## config.mk

```make
export PLATFORM = ihp-sg13g2
export DESIGN_NAME = hazard_ctrl
export DESIGN_NICKNAME = d
export VERILOG_FILES = /design/src/rtl/hazard_ctrl.sv
export SDC_FILE = /design/constraint.sdc
export NUM_CORES = 1
export LEC_CHECK = 0
export BUFFER_PORTS_ARGS = -buffer_cell sg13g2_buf_2
export CORE_AREA = 24 24 87 90
export DETAILED_ROUTE_END_ITERATION = 10
export DIE_AREA = 0 0 111 114
export PLACE_DENSITY_LB_ADDON = 0.15
export SYNTH_ARGS = -nofsm -noshare
export SYNTH_HDL_FRONTEND = slang
export SYNTH_SLANG_ARGS = --single-unit
```

## constraint.sdc

```tcl
create_clock -name clk -period 1.3 [get_ports clk]
set_clock_uncertainty 0.15 [all_clocks]
set_input_delay 0.26 -clock clk [delete_from_list [all_inputs] [get_ports clk]]
set_output_delay 0.26 -clock clk [all_outputs]
set_load 0.02 [all_outputs]
```

## src/rtl/hazard_ctrl.sv

```systemverilog
// Hazard/interrupt sequencer for the 8-bit 5-stage core: load-use stalls, branch flushes, IRQ drain+vector.
// Optional perf counters (stall_cnt/flush_cnt) are built only when HAZ_PERF_CNT_EN is defined.
module hazard_ctrl #(
    parameter int unsigned LOAD_STALL   = 1,
    parameter int unsigned DRAIN_CYCLES = 3,
    parameter int unsigned CNT_W        = 16
) (
    input  logic       clk,
    input  logic       rst,
    input  logic [1:0] id_ra,
    input  logic [1:0] id_rb,
    input  logic       id_uses_ra,
    input  logic       id_uses_rb,
    input  logic       ex_mem_read,
    input  logic       ex_reg_write,
    input  logic [1:0] ex_rd,
    input  logic       ex_branch_taken,
    input  logic       irq,
    output logic       pc_write_en,
    output logic       pc_sel_vector,
    output logic       if_id_write_en,
    output logic       if_id_flush,
    output logic       id_ex_flush,
    output logic       id_ex_bubble,
    output logic       irq_ack
`ifdef HAZ_PERF_CNT_EN
    ,
    output logic [CNT_W-1:0] stall_cnt,
    output logic [CNT_W-1:0] flush_cnt
`endif
);

    typedef enum logic [1:0] {RUN, STALL, DRAIN, VECTOR} state_t;

    localparam logic [2:0] STALL_INIT = 3'(LOAD_STALL - 1);
    localparam logic [2:0] DRAIN_INIT = 3'(DRAIN_CYCLES - 1);

    if (LOAD_STALL < 1 || LOAD_STALL > 3 || DRAIN_CYCLES < 1 || DRAIN_CYCLES > 7 || CNT_W < 1)
    begin : g_param_range
        $error("hazard_ctrl: parameter out of range");
    end

    state_t     state;
    logic [2:0] cnt;
    logic       irq_block;
    logic       load_use;
    logic       irq_take;

    assign load_use = ex_mem_read & ex_reg_write &
                      ((id_uses_ra & (id_ra == ex_rd)) | (id_uses_rb & (id_rb == ex_rd)));
    // irq_block holds off a second entry until the level request has been seen low after an ack
    assign irq_take = irq & ~irq_block;

    always_comb begin
        pc_write_en    = 1'b0;
        pc_sel_vector  = 1'b0;
        if_id_write_en = 1'b0;
        if_id_flush    = 1'b0;
        id_ex_flush    = 1'b0;
        id_ex_bubble   = 1'b0;
        irq_ack        = 1'b0;
        if (rst) begin
            case (state)
                RUN: begin
                    pc_write_en    = 1'b1;
                    if_id_write_en = 1'b1;
                    if (ex_branch_taken) begin
                        if_id_flush = 1'b1;
                        id_ex_flush = 1'b1;
                    end else if (load_use) begin
                        pc_write_en    = 1'b0;
                        if_id_write_en = 1'b0;
                        id_ex_bubble   = 1'b1;
                    end else if (irq_take) begin
                        pc_write_en = 1'b0;
                        if_id_flush = 1'b1;
                    end
                end
                STALL: begin
                    if (ex_branch_taken) begin
                        pc_write_en    = 1'b1;
                        if_id_write_en = 1'b1;
                        if_id_flush    = 1'b1;
                        id_ex_flush    = 1'b1;
                    end else begin
                        id_ex_bubble = 1'b1;
                    end
                end
                DRAIN: begin
                    if_id_write_en = 1'b1;
                    if_id_flush    = 1'b1;
                    if (ex_branch_taken) begin
                        pc_write_en = 1'b1;
                        id_ex_flush = 1'b1;
                    end
                end
                VECTOR: begin
                    irq_ack       = 1'b1;
                    pc_sel_vector = 1'b1;
                    pc_write_en   = 1'b1;
                    if_id_flush   = 1'b1;
                end
                default: ;
            endcase
        end
    end

    always_ff @(posedge clk or negedge rst) begin
        if (!rst) begin
            state     <= RUN;
            cnt       <= '0;
            irq_block <= 1'b0;
        end else begin
            irq_block <= irq_ack | (irq & irq_block);
            case (state)
                RUN: begin
                    if (ex_branch_taken) begin
                        state <= RUN;
                    end else if (load_use) begin
                        cnt <= STALL_INIT;
                        if (LOAD_STALL > 1) state <= STALL;
                    end else if (irq_take) begin
                        // the RUN cycle that samples irq is itself the first frozen cycle
                        cnt   <= DRAIN_INIT;
                        state <= (DRAIN_CYCLES > 1) ? DRAIN : VECTOR;
                    end
                end
                STALL: begin
                    if (ex_branch_taken) begin
                        state <= RUN;
                    end else begin
                        cnt <= cnt - 3'd1;
                        if (cnt <= 3'd1) state <= RUN;
                    end
                end
                DRAIN: begin
                    if (ex_branch_taken) begin
                        cnt <= DRAIN_INIT;
                    end else begin
                        cnt <= cnt - 3'd1;
                        if (cnt <= 3'd1) state <= VECTOR;
                    end
                end
                VECTOR: state <= RUN;
                default: state <= RUN;
            endcase
        end
    end

`ifdef HAZ_PERF_CNT_EN
    always_ff @(posedge clk or negedge rst) begin
        if (!rst) begin
            stall_cnt <= '0;
            flush_cnt <= '0;
        end else begin
            if (id_ex_bubble && stall_cnt != '1) stall_cnt <= stall_cnt + CNT_W'(1);
            if (id_ex_flush && flush_cnt != '1) flush_cnt <= flush_cnt + CNT_W'(1);
        end
    end
`endif

endmodule

```

# Yosys cells after proc, flatten, opt, wreduce, memory -nomap -nowiden
# Index checks and enable logic that the tools add are counted.
[totals] latch_bits=0 mem_bits_rw=0 out_inout_bits=7 n_memories=0 elab_cells=72 rom_bits=0 regBits=6
[op_classes] div=0 n_shift=0 bitwise_logic=9 addsub=1 eq_ne=13 muxes=38 n_mul=0 n_lt_le_gt_ge=1 reduce_logical=7
[ops] operator="$mux 1" count=20
[ops] operator="$mux 3" count=5
[ops] operator="$mux 2" count=7
[ops] operator="$ne 3x3->1 const B" count=4
[ops] operator="$pmux 1 s3" count=3
[ops] operator="$pmux 3 s3" count=1
[ops] operator="$ne 2x2->1 const B" count=4
[ops] operator="$pmux 2 s4" count=1
[ops] operator="$and 1x1->1" count=6
[ops] operator="$reduce_and 5->1" count=1
[ops] operator="$eq 2x2->1" count=2
[ops] operator="$eq 2x2->1 const B" count=2
[ops] operator="$reduce_and 4->1" count=1
[ops] operator="$reduce_or 2->1" count=2
[ops] operator="$le 3x1->1 const B" count=1
[ops] operator="$reduce_bool 3->1" count=1
[ops] operator="$reduce_or 3->1" count=1
[ops] operator="$sub 3x1->3 const B" count=1
[ops] operator="$eq 2x1->1 const B" count=1
[ops] operator="$logic_not 2->1" count=1
[ops] operator="$or 1x1->1" count=2
[ops] operator="$pmux 1 s2" count=1
[ops] operator="$not 1->1" count=1

# Longest topological paths before layout
# Gate-level depths: netlist of run 1.
[depth] word_depth=8 ltp_mapped=6

# Worst setup path before layout of run 1
# OpenSTA, ideal clock, no wires.
[synth_timing] kind="input to output" from="in ex_rd[0]" to="out id_ex_bubble" arrival_time_ns=0.909 slack_ns=-0.019 n_path_buf=0 path_stages=4 required_ns=0.890 path_cell_list="xnor2_1 and4_2 nor3_2 nor4_1"
[synth_via] elab_chain_len=8 word_cells_on_any_way=10 classes_between="eq/ne: 2; mux: 4; bitwise: 4"
[synth_lines] item="start: declaration" line="16" source="input logic [1:0] ex_rd,"
[synth_lines] item="$eq 2x2->1" line="50" source="((id_uses_ra & (id_ra == ex_rd)) | (id_uses_rb & (id_rb == ex_rd)));"
[synth_lines] item="$and 1x1->1" line="50"
[synth_lines] item="$or 1x1->1 (*)" line="50"
[synth_lines] item="$and 1x1->1 (*)" line="49" source="assign load_use = ex_mem_read & ex_reg_write &"
[synth_lines] item="$mux 1 (*)" line="70" source="end else if (load_use) begin"
[synth_lines] item="$mux 1 (*)" line="67" source="if (ex_branch_taken) begin"
[synth_lines] item="$pmux 1 s2 (*)" line="63" source="case (state)"
[synth_lines] item="$mux 1 (*)" line="62" source="if (rst) begin"
[synth_lines] item="end: declaration" line="24" source="output logic id_ex_bubble,"
# Every way passes the cells marked *; elsewhere a longest branch is shown, timed or not.

# Worst setup path in the final report of run 1
[layout_timing] from="in ex_rd[1]" to="out pc_write_en"
[layout_via] elab_chain_len=8 word_cells_on_any_way=10 classes_between="eq/ne: 2; mux: 4; bitwise: 4"
[layout_lines] item="$eq 2x2->1" line="50"
[layout_lines] item="$and 1x1->1" line="50"
[layout_lines] item="$or 1x1->1 (*)" line="50"
[layout_lines] item="$and 1x1->1 (*)" line="49"
[layout_lines] item="$mux 1 (*)" line="70"
[layout_lines] item="$mux 1 (*)" line="67"
[layout_lines] item="$pmux 1 s3 (*)" line="63"
[layout_lines] item="$mux 1 (*)" line="62"
[layout_lines] item="end: declaration" line="19" source="output logic pc_write_en,"
# Marked as above.

==> results.toml, run 1 <==
[drt]
first_iter_violations = 49
via_count = 579
wl_per_cell_um = 22.8
drc = 0
first_pass_iters = 3
final_antenna_net_count = 0
wirelength_um = 2380
avgViaCountPerCell = 5.57

[setup_path]
end_kind = "output pin"
worst_path_largest_cell_delay_ns = 0.18
worstPathRequired_ns = 0.89
worstPathArrival_ns = 1.00
cp-start-kind = "input port"
path_class = "in2out"
crit_family = "simple AND/OR/NAND/NOR gates"
cp_slowest_cell = "nor3_2"
critPathBufInv = 2
cp_common_cell = "a21oi_2"
cp_max_fo = 5
crit_chain = "buf_16 -> xnor2_1 -> and4_2 -> nor3_2 -> a21oi_2 -> a21oi_2 -> buf_8"

[run_status]
run_status = "complete, but fails checks"
violations = "negative setup slack"

[final_layout]
area_growth_pct = 56.3
final_util = 0.376
final_nets = 120
fillers = 249
antenna-diode-count = 0
drive_gt1_frac = 0.346
post_layout_nonfiller_instances = 104

[die]
ios = 21
dieArea_um2 = 12700
die_w_um = 111
n_tap_cell = 0
start_util = 0.240
core_region_area_um2 = 3800
placementRows = 16
die_h_um = 114

[clocking]
cts.sinks = 6
cts.path.max_buffers = 2
clkTransAtPathRegs_ns = 0.04
cts_tree = "built"
root_buffer = "buf_2"
clock_latency_ns = 0.14
hold_buffers = 0
cts_buffers = 3
cts_max_level = 1

[global_route]
busiest_layer = "Metal2"
grt_util_metal2 = 0.0748
use_metal3 = 0.0409
grt_pass1_wl_um = 3800
grt_antenna_before_repair = 0
gr-usage-all-layers = 0.0278
grt_max_degree = 9
grt_overflow_total = 0
grtUsagemetal4 = 0
grt_pass1_vias = 609

[sta]
setup_ws_ns = -0.115
drv_slew = 0
finalHoldViolCount = 0
setup_viol = 4
period_needed_ns = 1.41
rsz0062_at_grt = "true"
tightest_slew_ns = 0.190
fmax_mhz = 707
drv_fanout = 0
finalCritPeriodShare = 1.09
maxSlewHeadroom = 0.924

[power]
ir_drop_v = 0.00265
p_clk_frac = 0.088
p_seq_frac = 0.423
power.internal_mw = 0.649
power.combinational.fraction = 0.489
power_switching_mw = 0.335
powerDensity_nw_per_um2 = 688
swShare = 0.341
power_leakage_nw = 160

[placed_design]
post-place-ws_ns = -0.129
dp_hpwl_um = 1900
routabilityCongestion = 0.540
portBuffers = 20
placedCellCount = 97

[logic_synthesis]
synth_cells = 69
synth_nets = 83
seq_area_frac_synth = 0.321
syn_area_um2 = 914
yosysWarnings = 1
synth_cell_types = 21
syn-mean-instance-area_um2 = 13.3
ys_seq_elements = 6

[job]
drv_cap = 0

[min_path]
hold_class = "in2reg"
-- layout by cell type (no fill, tap or decap) --
master and n:
dfrbpq_2 1, xnor2_1 6, a221oi_1 1, inv_1 5, or2_1 1, nor2b_1 1
buf_8 5, a22oi_1 4, and4_2 2, nand2b_1 1, nor2_1 11, buf_16 3
nor4_2 1, nor4_1 1, buf_1 11, or3_1 1, a21o_1 6, a21oi_1 1
o21ai_1 7, dfrbpq_1 5, and2_1 2, nand2_1 2, nand2_2 1, buf_2 19
nor3_1 2, a21oi_2 3, nor3_2 1
-- cell families (layout without fill, tap and decap cells) --
family / count (synthesis) / after routing / share of synthesized area
flip-flops: 6 / 6 / 0.321
AO/OA/AOI/OAI: 22 / 22 / 0.256
XOR/XNOR: 6 / 6 / 0.0953
buffers and inverters: 8 / 43 / 0.0556
AND/OR/NAND/NOR: 27 / 27 / 0.272
-- cell usage after synthesis --
| master | count | share of area |
|---|---|---|
| a21oi_1 | 4 | 0.040 |
| dfrbpq_1 | 6 | 0.32 |
| inv_1 | 5 | 0.030 |
| a21o_1 | 6 | 0.083 |
| a22oi_1 | 4 | 0.047 |
| nand2_1 | 3 | 0.024 |
| nand2b_1 | 1 | 0.0099 |
| and2_1 | 2 | 0.020 |
| nor2_1 | 11 | 0.087 |
| xnor2_1 | 6 | 0.095 |
| buf_2 | 1 | 0.0099 |
| or2_1 | 1 | 0.0099 |
| o21ai_1 | 7 | 0.069 |
| or3_1 | 1 | 0.014 |
| a221oi_1 | 1 | 0.016 |
| and4_2 | 2 | 0.036 |
| buf_1 | 2 | 0.016 |
| nor2b_1 | 1 | 0.0099 |
| nor3_2 | 1 | 0.018 |
| nor3_1 | 2 | 0.020 |
| nor4_1 | 2 | 0.024 |
-- registers in the layout, indices dropped and copies added (netlist names) --
register and count:
irq_block 1, state 2, cnt 3
-- power by group through the flow --
stage / sequential, mW / clock, mW / combinational [mW]
finish: 0.416 / 0.0866 / 0.482
detailed placement: 0.417 / 0 / 0.404
global placement: 0.420 / 0 / 0.411
floorplan: 0.393 / 0 / 0.303
CTS: 0.415 / 0.0879 / 0.463
global route: 0.425 / 0.0919 / 0.534
-- per-stage QoR --
stage	power [mW]	hold WS, ns	cell area (µm²)	TNS, ns
final	0.984	0.155	1430	-0.384
after CTS	0.965	0.153	1390	-0.371
after detailed placement	0.821	0.165	1160	-0.377
after global placement	0.832	0.168	1160	-0.270
after global routing	1.05	0.156	1430	-0.622
after floorplan	0.695	0.151	925	-0.0189
-- layout make-up --
cell class	instances	area, µm²	share of cell area
repair buffers	35	479	0.335
clock buffers	3	27.2	0.0190
multi-input cells	55	601	0.420
inverters	5	27.2	0.0190
flip-flops and latches	6	296	0.207
-- final timing paths --
| kind | depth (start not counted) | slack, ns | from | endpoint |
|---|---|---|---|---|
| setup / recovery | 7 | -0.11 | ex_rd[1] | pc_write_en |
| hold / removal | 2 | 0.16 | irq | irq_block |
| setup reg to reg | 6 | 0.23 | state[0] | cnt[2] |
| hold reg to reg | 1 | 0.18 | irq_block | irq_block |
| max in group asynchronous | 2 | 0.65 | rst | cnt[2] |
| min in group asynchronous | 2 | 0.33 | rst | state[1] |
-- what timing repair did --
| action | 4_1_cts | 5_1_grt |
|---|---|---|
| pin swaps | 8 | 3 |
| resized for setup | 11 | 7 |
| setup buffers | 6 | 6 |
| setup endpoints to repair | 4 | 7 |
-- per-layer routing --
metal	part of all wire	wire, µm
Metal5	0	0
Metal4	0.012	28
Metal3	0.43	1030
Metal2	0.55	1320
Power figures use the tool's default switching activity.
==> run 2: changes to the inputs <==
==> constraint.sdc (replaced) <==
create_clock -name clk -period 1.3 [get_ports clk]
set_clock_uncertainty 0.15 [all_clocks]
set_input_delay 0.065 -clock clk [delete_from_list [all_inputs] [get_ports clk]]
set_output_delay 0.065 -clock clk [all_outputs]
set_load 0.02 [all_outputs]
==> run 2 against run 1 <==
Effect of this change:
- wire length shrank 5.3%
- power fell by 9.0%
- fmax grew 18%
- clock power decreased by 1%
- the flow now finishes without violations
- utilization is 7.0 points lower
==> results.toml, run 2 (synthesized netlist as in run 1, its figures left out) <==
[final_layout]
post_layout_nonfiller_instances = 93
mostFrequentLayoutCell = "buf_2"
drive_gt1_frac = 0.312
regMostFlops = "cnt"
finalInstanceArea_um2 = 1160
antenna-diode-count = 0
final_cell_mix = "23 x buf_2, 10 x nor2_1, 7 x o21ai_1"
final_nets = 109
area_growth_pct = 27.2
largest_reg_flops = 3
reg_top3 = "cnt (3), state (2), irq_block (1)"

[power]
ir_drop_v = 0.00198
p_seq_frac = 0.494
power.combinational.fraction = 0.411
p_clk_frac = 0.096
power_switching_mw = 0.319
swShare = 0.356
power.internal_mw = 0.577
power_leakage_nw = 167
powerDensity_nw_per_um2 = 770

[global_route]
grt_antenna_before_repair = 0
grt_pass1_vias = 614
grt_pass1_wl_um = 3660
gr-usage-all-layers = 0.0267
grt_overflow_total = 0
grt_max_degree = 9

[drt]
first_iter_violations = 35
final_antenna_net_count = 0
wl_per_cell_um = 24.2
avgViaCountPerCell = 6.15
via_count = 572
wirelength_um = 2250
drc = 0
metal4_length_um = 27
top_layer_used = "Metal4"
wl_metal3_um = 1070
first_pass_iters = 4
wl_metal2_um = 1160

[placed_design]
dp_hpwl_um = 1840
portBuffers = 20
place_area_um2 = 1080
routabilityCongestion = 0.541
placedCellCount = 87

[sta]
whs_ns = 0.179
finalCritPeriodShare = 0.922
drv_fanout = 0
fmax_mhz = 834
maxSlewHeadroom = 0.903
tightest_slew_ns = 0.243
finalHoldViolCount = 0
setup_viol = 0
rsz0062_at_grt = "false"
setup_tns_ns = 0
drv_slew = 0
period_needed_ns = 1.20

[clocking]
cts.sinks = 6
cts.path.max_buffers = 2
clkTransAtPathRegs_ns = 0.04
cts_buffers = 3
root_buffer = "buf_2"
cts_max_level = 1
cts_tree = "built"
cts_setup_buffers = 0
clock_latency_ns = 0.14

[setup_path]
end_kind = "output pin"
path_class = "in2out"
worstPathRequired_ns = 1.09
rr_endpoint = "cnt[2]"
cp-start-kind = "input port"
r2r_start = "cnt[1]"
worstPathArrival_ns = 0.98
reg2reg_depth = 5
reg2reg_slack_ns = 0.24
cp_max_fo = 5

[die]
die_w_um = 111
start_util = 0.240
dieArea_um2 = 12700
n_tap_cell = 0
core_region_area_um2 = 3800
ios = 21
placementRows = 16
die_h_um = 114

[run_status]
run_status = "finished, final reports clean"

[min_path]
hold_class = "reg2reg"
holdPathEnd = "irq_block"
whs_path_depth = 1
min-delay-start = "irq_block"

[job]
drv_cap = 0
[run 2: cell types whose count changed in the layout (fill, tap and decap cells not counted), moves of 3 or more]
cell,change
buf_16,-3
a21oi_2,-3
buf_8,-5
dlygate4sd3_1,+3
buf_1,-10
a21oi_1,+3
buf_2,+4
[run 2: power groups by stage]
stage / Clock, mW / Sequential [mW] / Combinational (mW)
2_1_floorplan: 0 / 0.393 / 0.298
3_3_place_gp: 0 / 0.441 / 0.363
3_5_place_dp: 0 / 0.437 / 0.362
4_1_cts: 0.0886 / 0.436 / 0.365
5_1_grt: 0.100 / 0.454 / 0.417
6_report: 0.0856 / 0.442 / 0.368
[run 2: worst max-delay path, stage by stage]
cell and delay [ns]:
dlygate4sd3_1 0.36, buf_2 0.08, nor2b_1 0.09, nor2_2 0.10, a21oi_1 0.08, a21oi_1 0.10
buf_2 0.12
[run 2: repair_timing]
action                                  CTS  global route
gates resized for setup                   0             3
hold endpoints to repair                  3             1
endpoints found under the setup margin    0             3
hold buffers                              2             1
[run 2: metrics by stage]
stage	utilization	total power, mW	worst slack [ns]
CTS	0.300	0.889	0.0152
global route	0.306	0.971	0.00786
global placement	0.284	0.804	0.209
finish	0.306	0.895	0.101
floorplan	-	0.690	0.324
detailed placement	0.284	0.798	0.173
[run 2: worst max-delay path by stage]
| stage | from | endpoint | slack [ns] | depth (start not counted) |
|---|---|---|---|---|
| 6_report | irq | pc_write_en | 0.10 | 7 |
| 5_1_grt | state[0] | if_id_flush | 0.008 | 4 |
| 4_1_cts | irq | pc_write_en | 0.02 | 7 |
| 3_5_place_dp | ex_rd[1] | cnt[0] | 0.17 | 6 |
| 3_3_place_gp | ex_rd[0] | cnt[0] | 0.21 | 6 |
| 2_1_floorplan | state[0] | cnt[2] | 0.32 | 6 |
[run 2: final cells by class]
type | instances | area [µm²]
clock buffer | 3 | 27.2
fill | 277 | 2640
inverter | 5 | 27.2
multi-input combinational | 55 | 573
sequential | 6 | 298
timing repair buffer | 24 | 238
[run 2: layer usage]
metal	GRT usage	up-vias
Metal4	0	0
Metal2	0.0652	271
Metal5	0	-
Metal3	0.0443	7
Metal1	-	294
==> run 3: changes to the inputs <==
--- a/config.mk
+++ b/config.mk
@@ -9,6 +9,7 @@
 export CORE_AREA = 24 24 87 90
 export DETAILED_ROUTE_END_ITERATION = 10
 export DIE_AREA = 0 0 111 114
+export MAX_ROUTING_LAYER = Metal4
 export PLACE_DENSITY_LB_ADDON = 0.15
 export SYNTH_ARGS = -nofsm -noshare
 export SYNTH_HDL_FRONTEND = slang
==> run 3 against run 2 <==
Effect of this change:
- clock power barely moved
- fmax fell by 0.19%
- combinational power barely moved
- power barely moved
- register-to-register slack barely moved
- final cell count did not move
- via count fell by 2.6%
- non-clock buffer count did not move
- worst hold slack got worse by 0.0018 ns
- global-route usage rose by 1.1 points
- sequential cell count did not move
- critical path depth did not move
- critical path type unchanged
==> results.toml, run 3 (synthesized netlist as in run 1, its figures left out) <==
[setup_path]
r2r_start = "cnt[1]"
reg2reg_depth = 5
worst_path_largest_cell_delay_ns = 0.36
cp_slowest_cell = "dlygate4sd3_1"
cp_max_fo = 5
end_kind = "output pin"
worstPathRequired_ns = 1.09
crit_chain = "dlygate4sd3_1 -> buf_2 -> nor2b_1 -> nor2_2 -> a21oi_1 -> a21oi_1 -> buf_2"
path_class = "in2out"
rr_endpoint = "cnt[2]"
cp-start-kind = "input port"
reg2reg_slack_ns = 0.24
crit_path_start = "irq"
worstPathArrival_ns = 0.99

[drt]
drc = 0
final_antenna_net_count = 0
wl_metal3_um = 1060
wirelength_um = 2250
wl_metal2_um = 1180
first_pass_iters = 4
avgViaCountPerCell = 5.99
wl_per_cell_um = 24.2
via_count = 557
first_iter_violations = 35
top_layer_used = "Metal4"
metal4_length_um = 11

[global_route]
grt_antenna_before_repair = 0
gr-usage-all-layers = 0.0373
grt_overflow_total = 0
grt_pass1_wl_um = 3650
grt_max_degree = 9
grt_pass1_vias = 621

[final_layout]
regMostFlops = "cnt"
drive_gt1_frac = 0.312
fillers = 277
final_nets = 109
antenna-diode-count = 0
mostFrequentLayoutCell = "buf_2"
largest_reg_flops = 3
final_cell_mix = "23 x buf_2, 10 x nor2_1, 7 x o21ai_1"
post_layout_nonfiller_instances = 93
area_growth_pct = 27.2
reg_top3 = "cnt (3), state (2), irq_block (1)"

[sta]
drv_slew = 0
setup_viol = 0
fmax_mhz = 832
rsz0062_at_grt = "false"
setup_tns_ns = 0
drv_fanout = 0
finalCritPeriodShare = 0.924
finalHoldViolCount = 0
maxSlewHeadroom = 0.903
period_needed_ns = 1.20
tightest_slew_ns = 0.244

[clocking]
cts_tree = "built"
cts_max_level = 1
cts.sinks = 6
clock_latency_ns = 0.14
cts.path.max_buffers = 2
root_buffer = "buf_2"
clkTransAtPathRegs_ns = 0.04
cts_setup_buffers = 0
cts_buffers = 3

[placed_design]
placedCellCount = 87
portBuffers = 20
dp_hpwl_um = 1840
routabilityCongestion = 0.673

[min_path]
hold_class = "in2reg"
holdPathEnd = "cnt[1]"
whs_path_depth = 5
min-delay-start = "id_uses_rb"

[power]
power_leakage_nw = 167
powerDensity_nw_per_um2 = 770
ir_drop_v = 0.00201

[die]
placementRows = 16
start_util = 0.240
die_w_um = 111
core_region_area_um2 = 3800
n_tap_cell = 0
ios = 21
dieArea_um2 = 12700
die_h_um = 114

[job]
drv_cap = 0

[run_status]
run_status = "finished, final reports clean"
==> run 3: final cells by class <==
| class | count | area (µm²) | area share |
|---|---|---|---|
| multi-input cells | 55 | 573 | 0.493 |
| inverters | 5 | 27.2 | 0.0234 |
| flip-flops and latches | 6 | 298 | 0.256 |
| repair buffers | 24 | 238 | 0.204 |
| clock buffers | 3 | 27.2 | 0.0234 |
==> run 3: worst max path at each step <==
stage,endpoint,slack (ns),depth (start not counted)
after floorplan,cnt[2],0.32,6
after global placement,cnt[0],0.21,6
after detailed placement,cnt[0],0.17,6
after CTS,pc_write_en,0.02,7
after global routing,if_id_flush,0.008,4
final,pc_write_en,0.1,7
==> run 3: timing repair <==
action | CTS | global route
gates resized for setup | 0 | 3
endpoints found under the setup margin | 0 | 3
hold endpoints to repair | 3 | 1
hold buffers | 2 | 1
==> run 3: report_power, final <==
group / internal (mW) / switching [mW] / total [mW]
combinational: 0.172 / 0.195 / 0.367
clock: 0.0452 / 0.0403 / 0.0857
sequential: 0.360 / 0.0824 / 0.442
total: 0.577 / 0.318 / 0.895
==> run 3: worst max-delay path: cells and delay by family <==
family,cells,cell delay [ns]
buffers and inverters,3,0.56
AO/OA/AOI/OAI,2,0.18
AND/OR/NAND/NOR,2,0.19
==> run 3: per-stage QoR <==
stage | hold WS [ns] | setup WS [ns] | util | cell area (µm²) | power, mW
finish | 0.177 | 0.0988 | 0.306 | 1160 | 0.895
global route | 0.191 | 0.00786 | 0.306 | 1160 | 0.971
CTS | 0.00580 | 0.0152 | 0.300 | 1140 | 0.889
detailed placement | 0.117 | 0.173 | 0.284 | 1080 | 0.798
global placement | 0.112 | 0.209 | 0.284 | 1080 | 0.804
floorplan | -0.0323 | 0.324 | - | 914 | 0.690
==> run 3: layer usage <==
metal | up-vias | GRT usage
Metal5 | - | -
Metal4 | 0 | 0
Metal3 | 2 | 0.0443
Metal2 | 260 | 0.0652
Metal1 | 295 | -
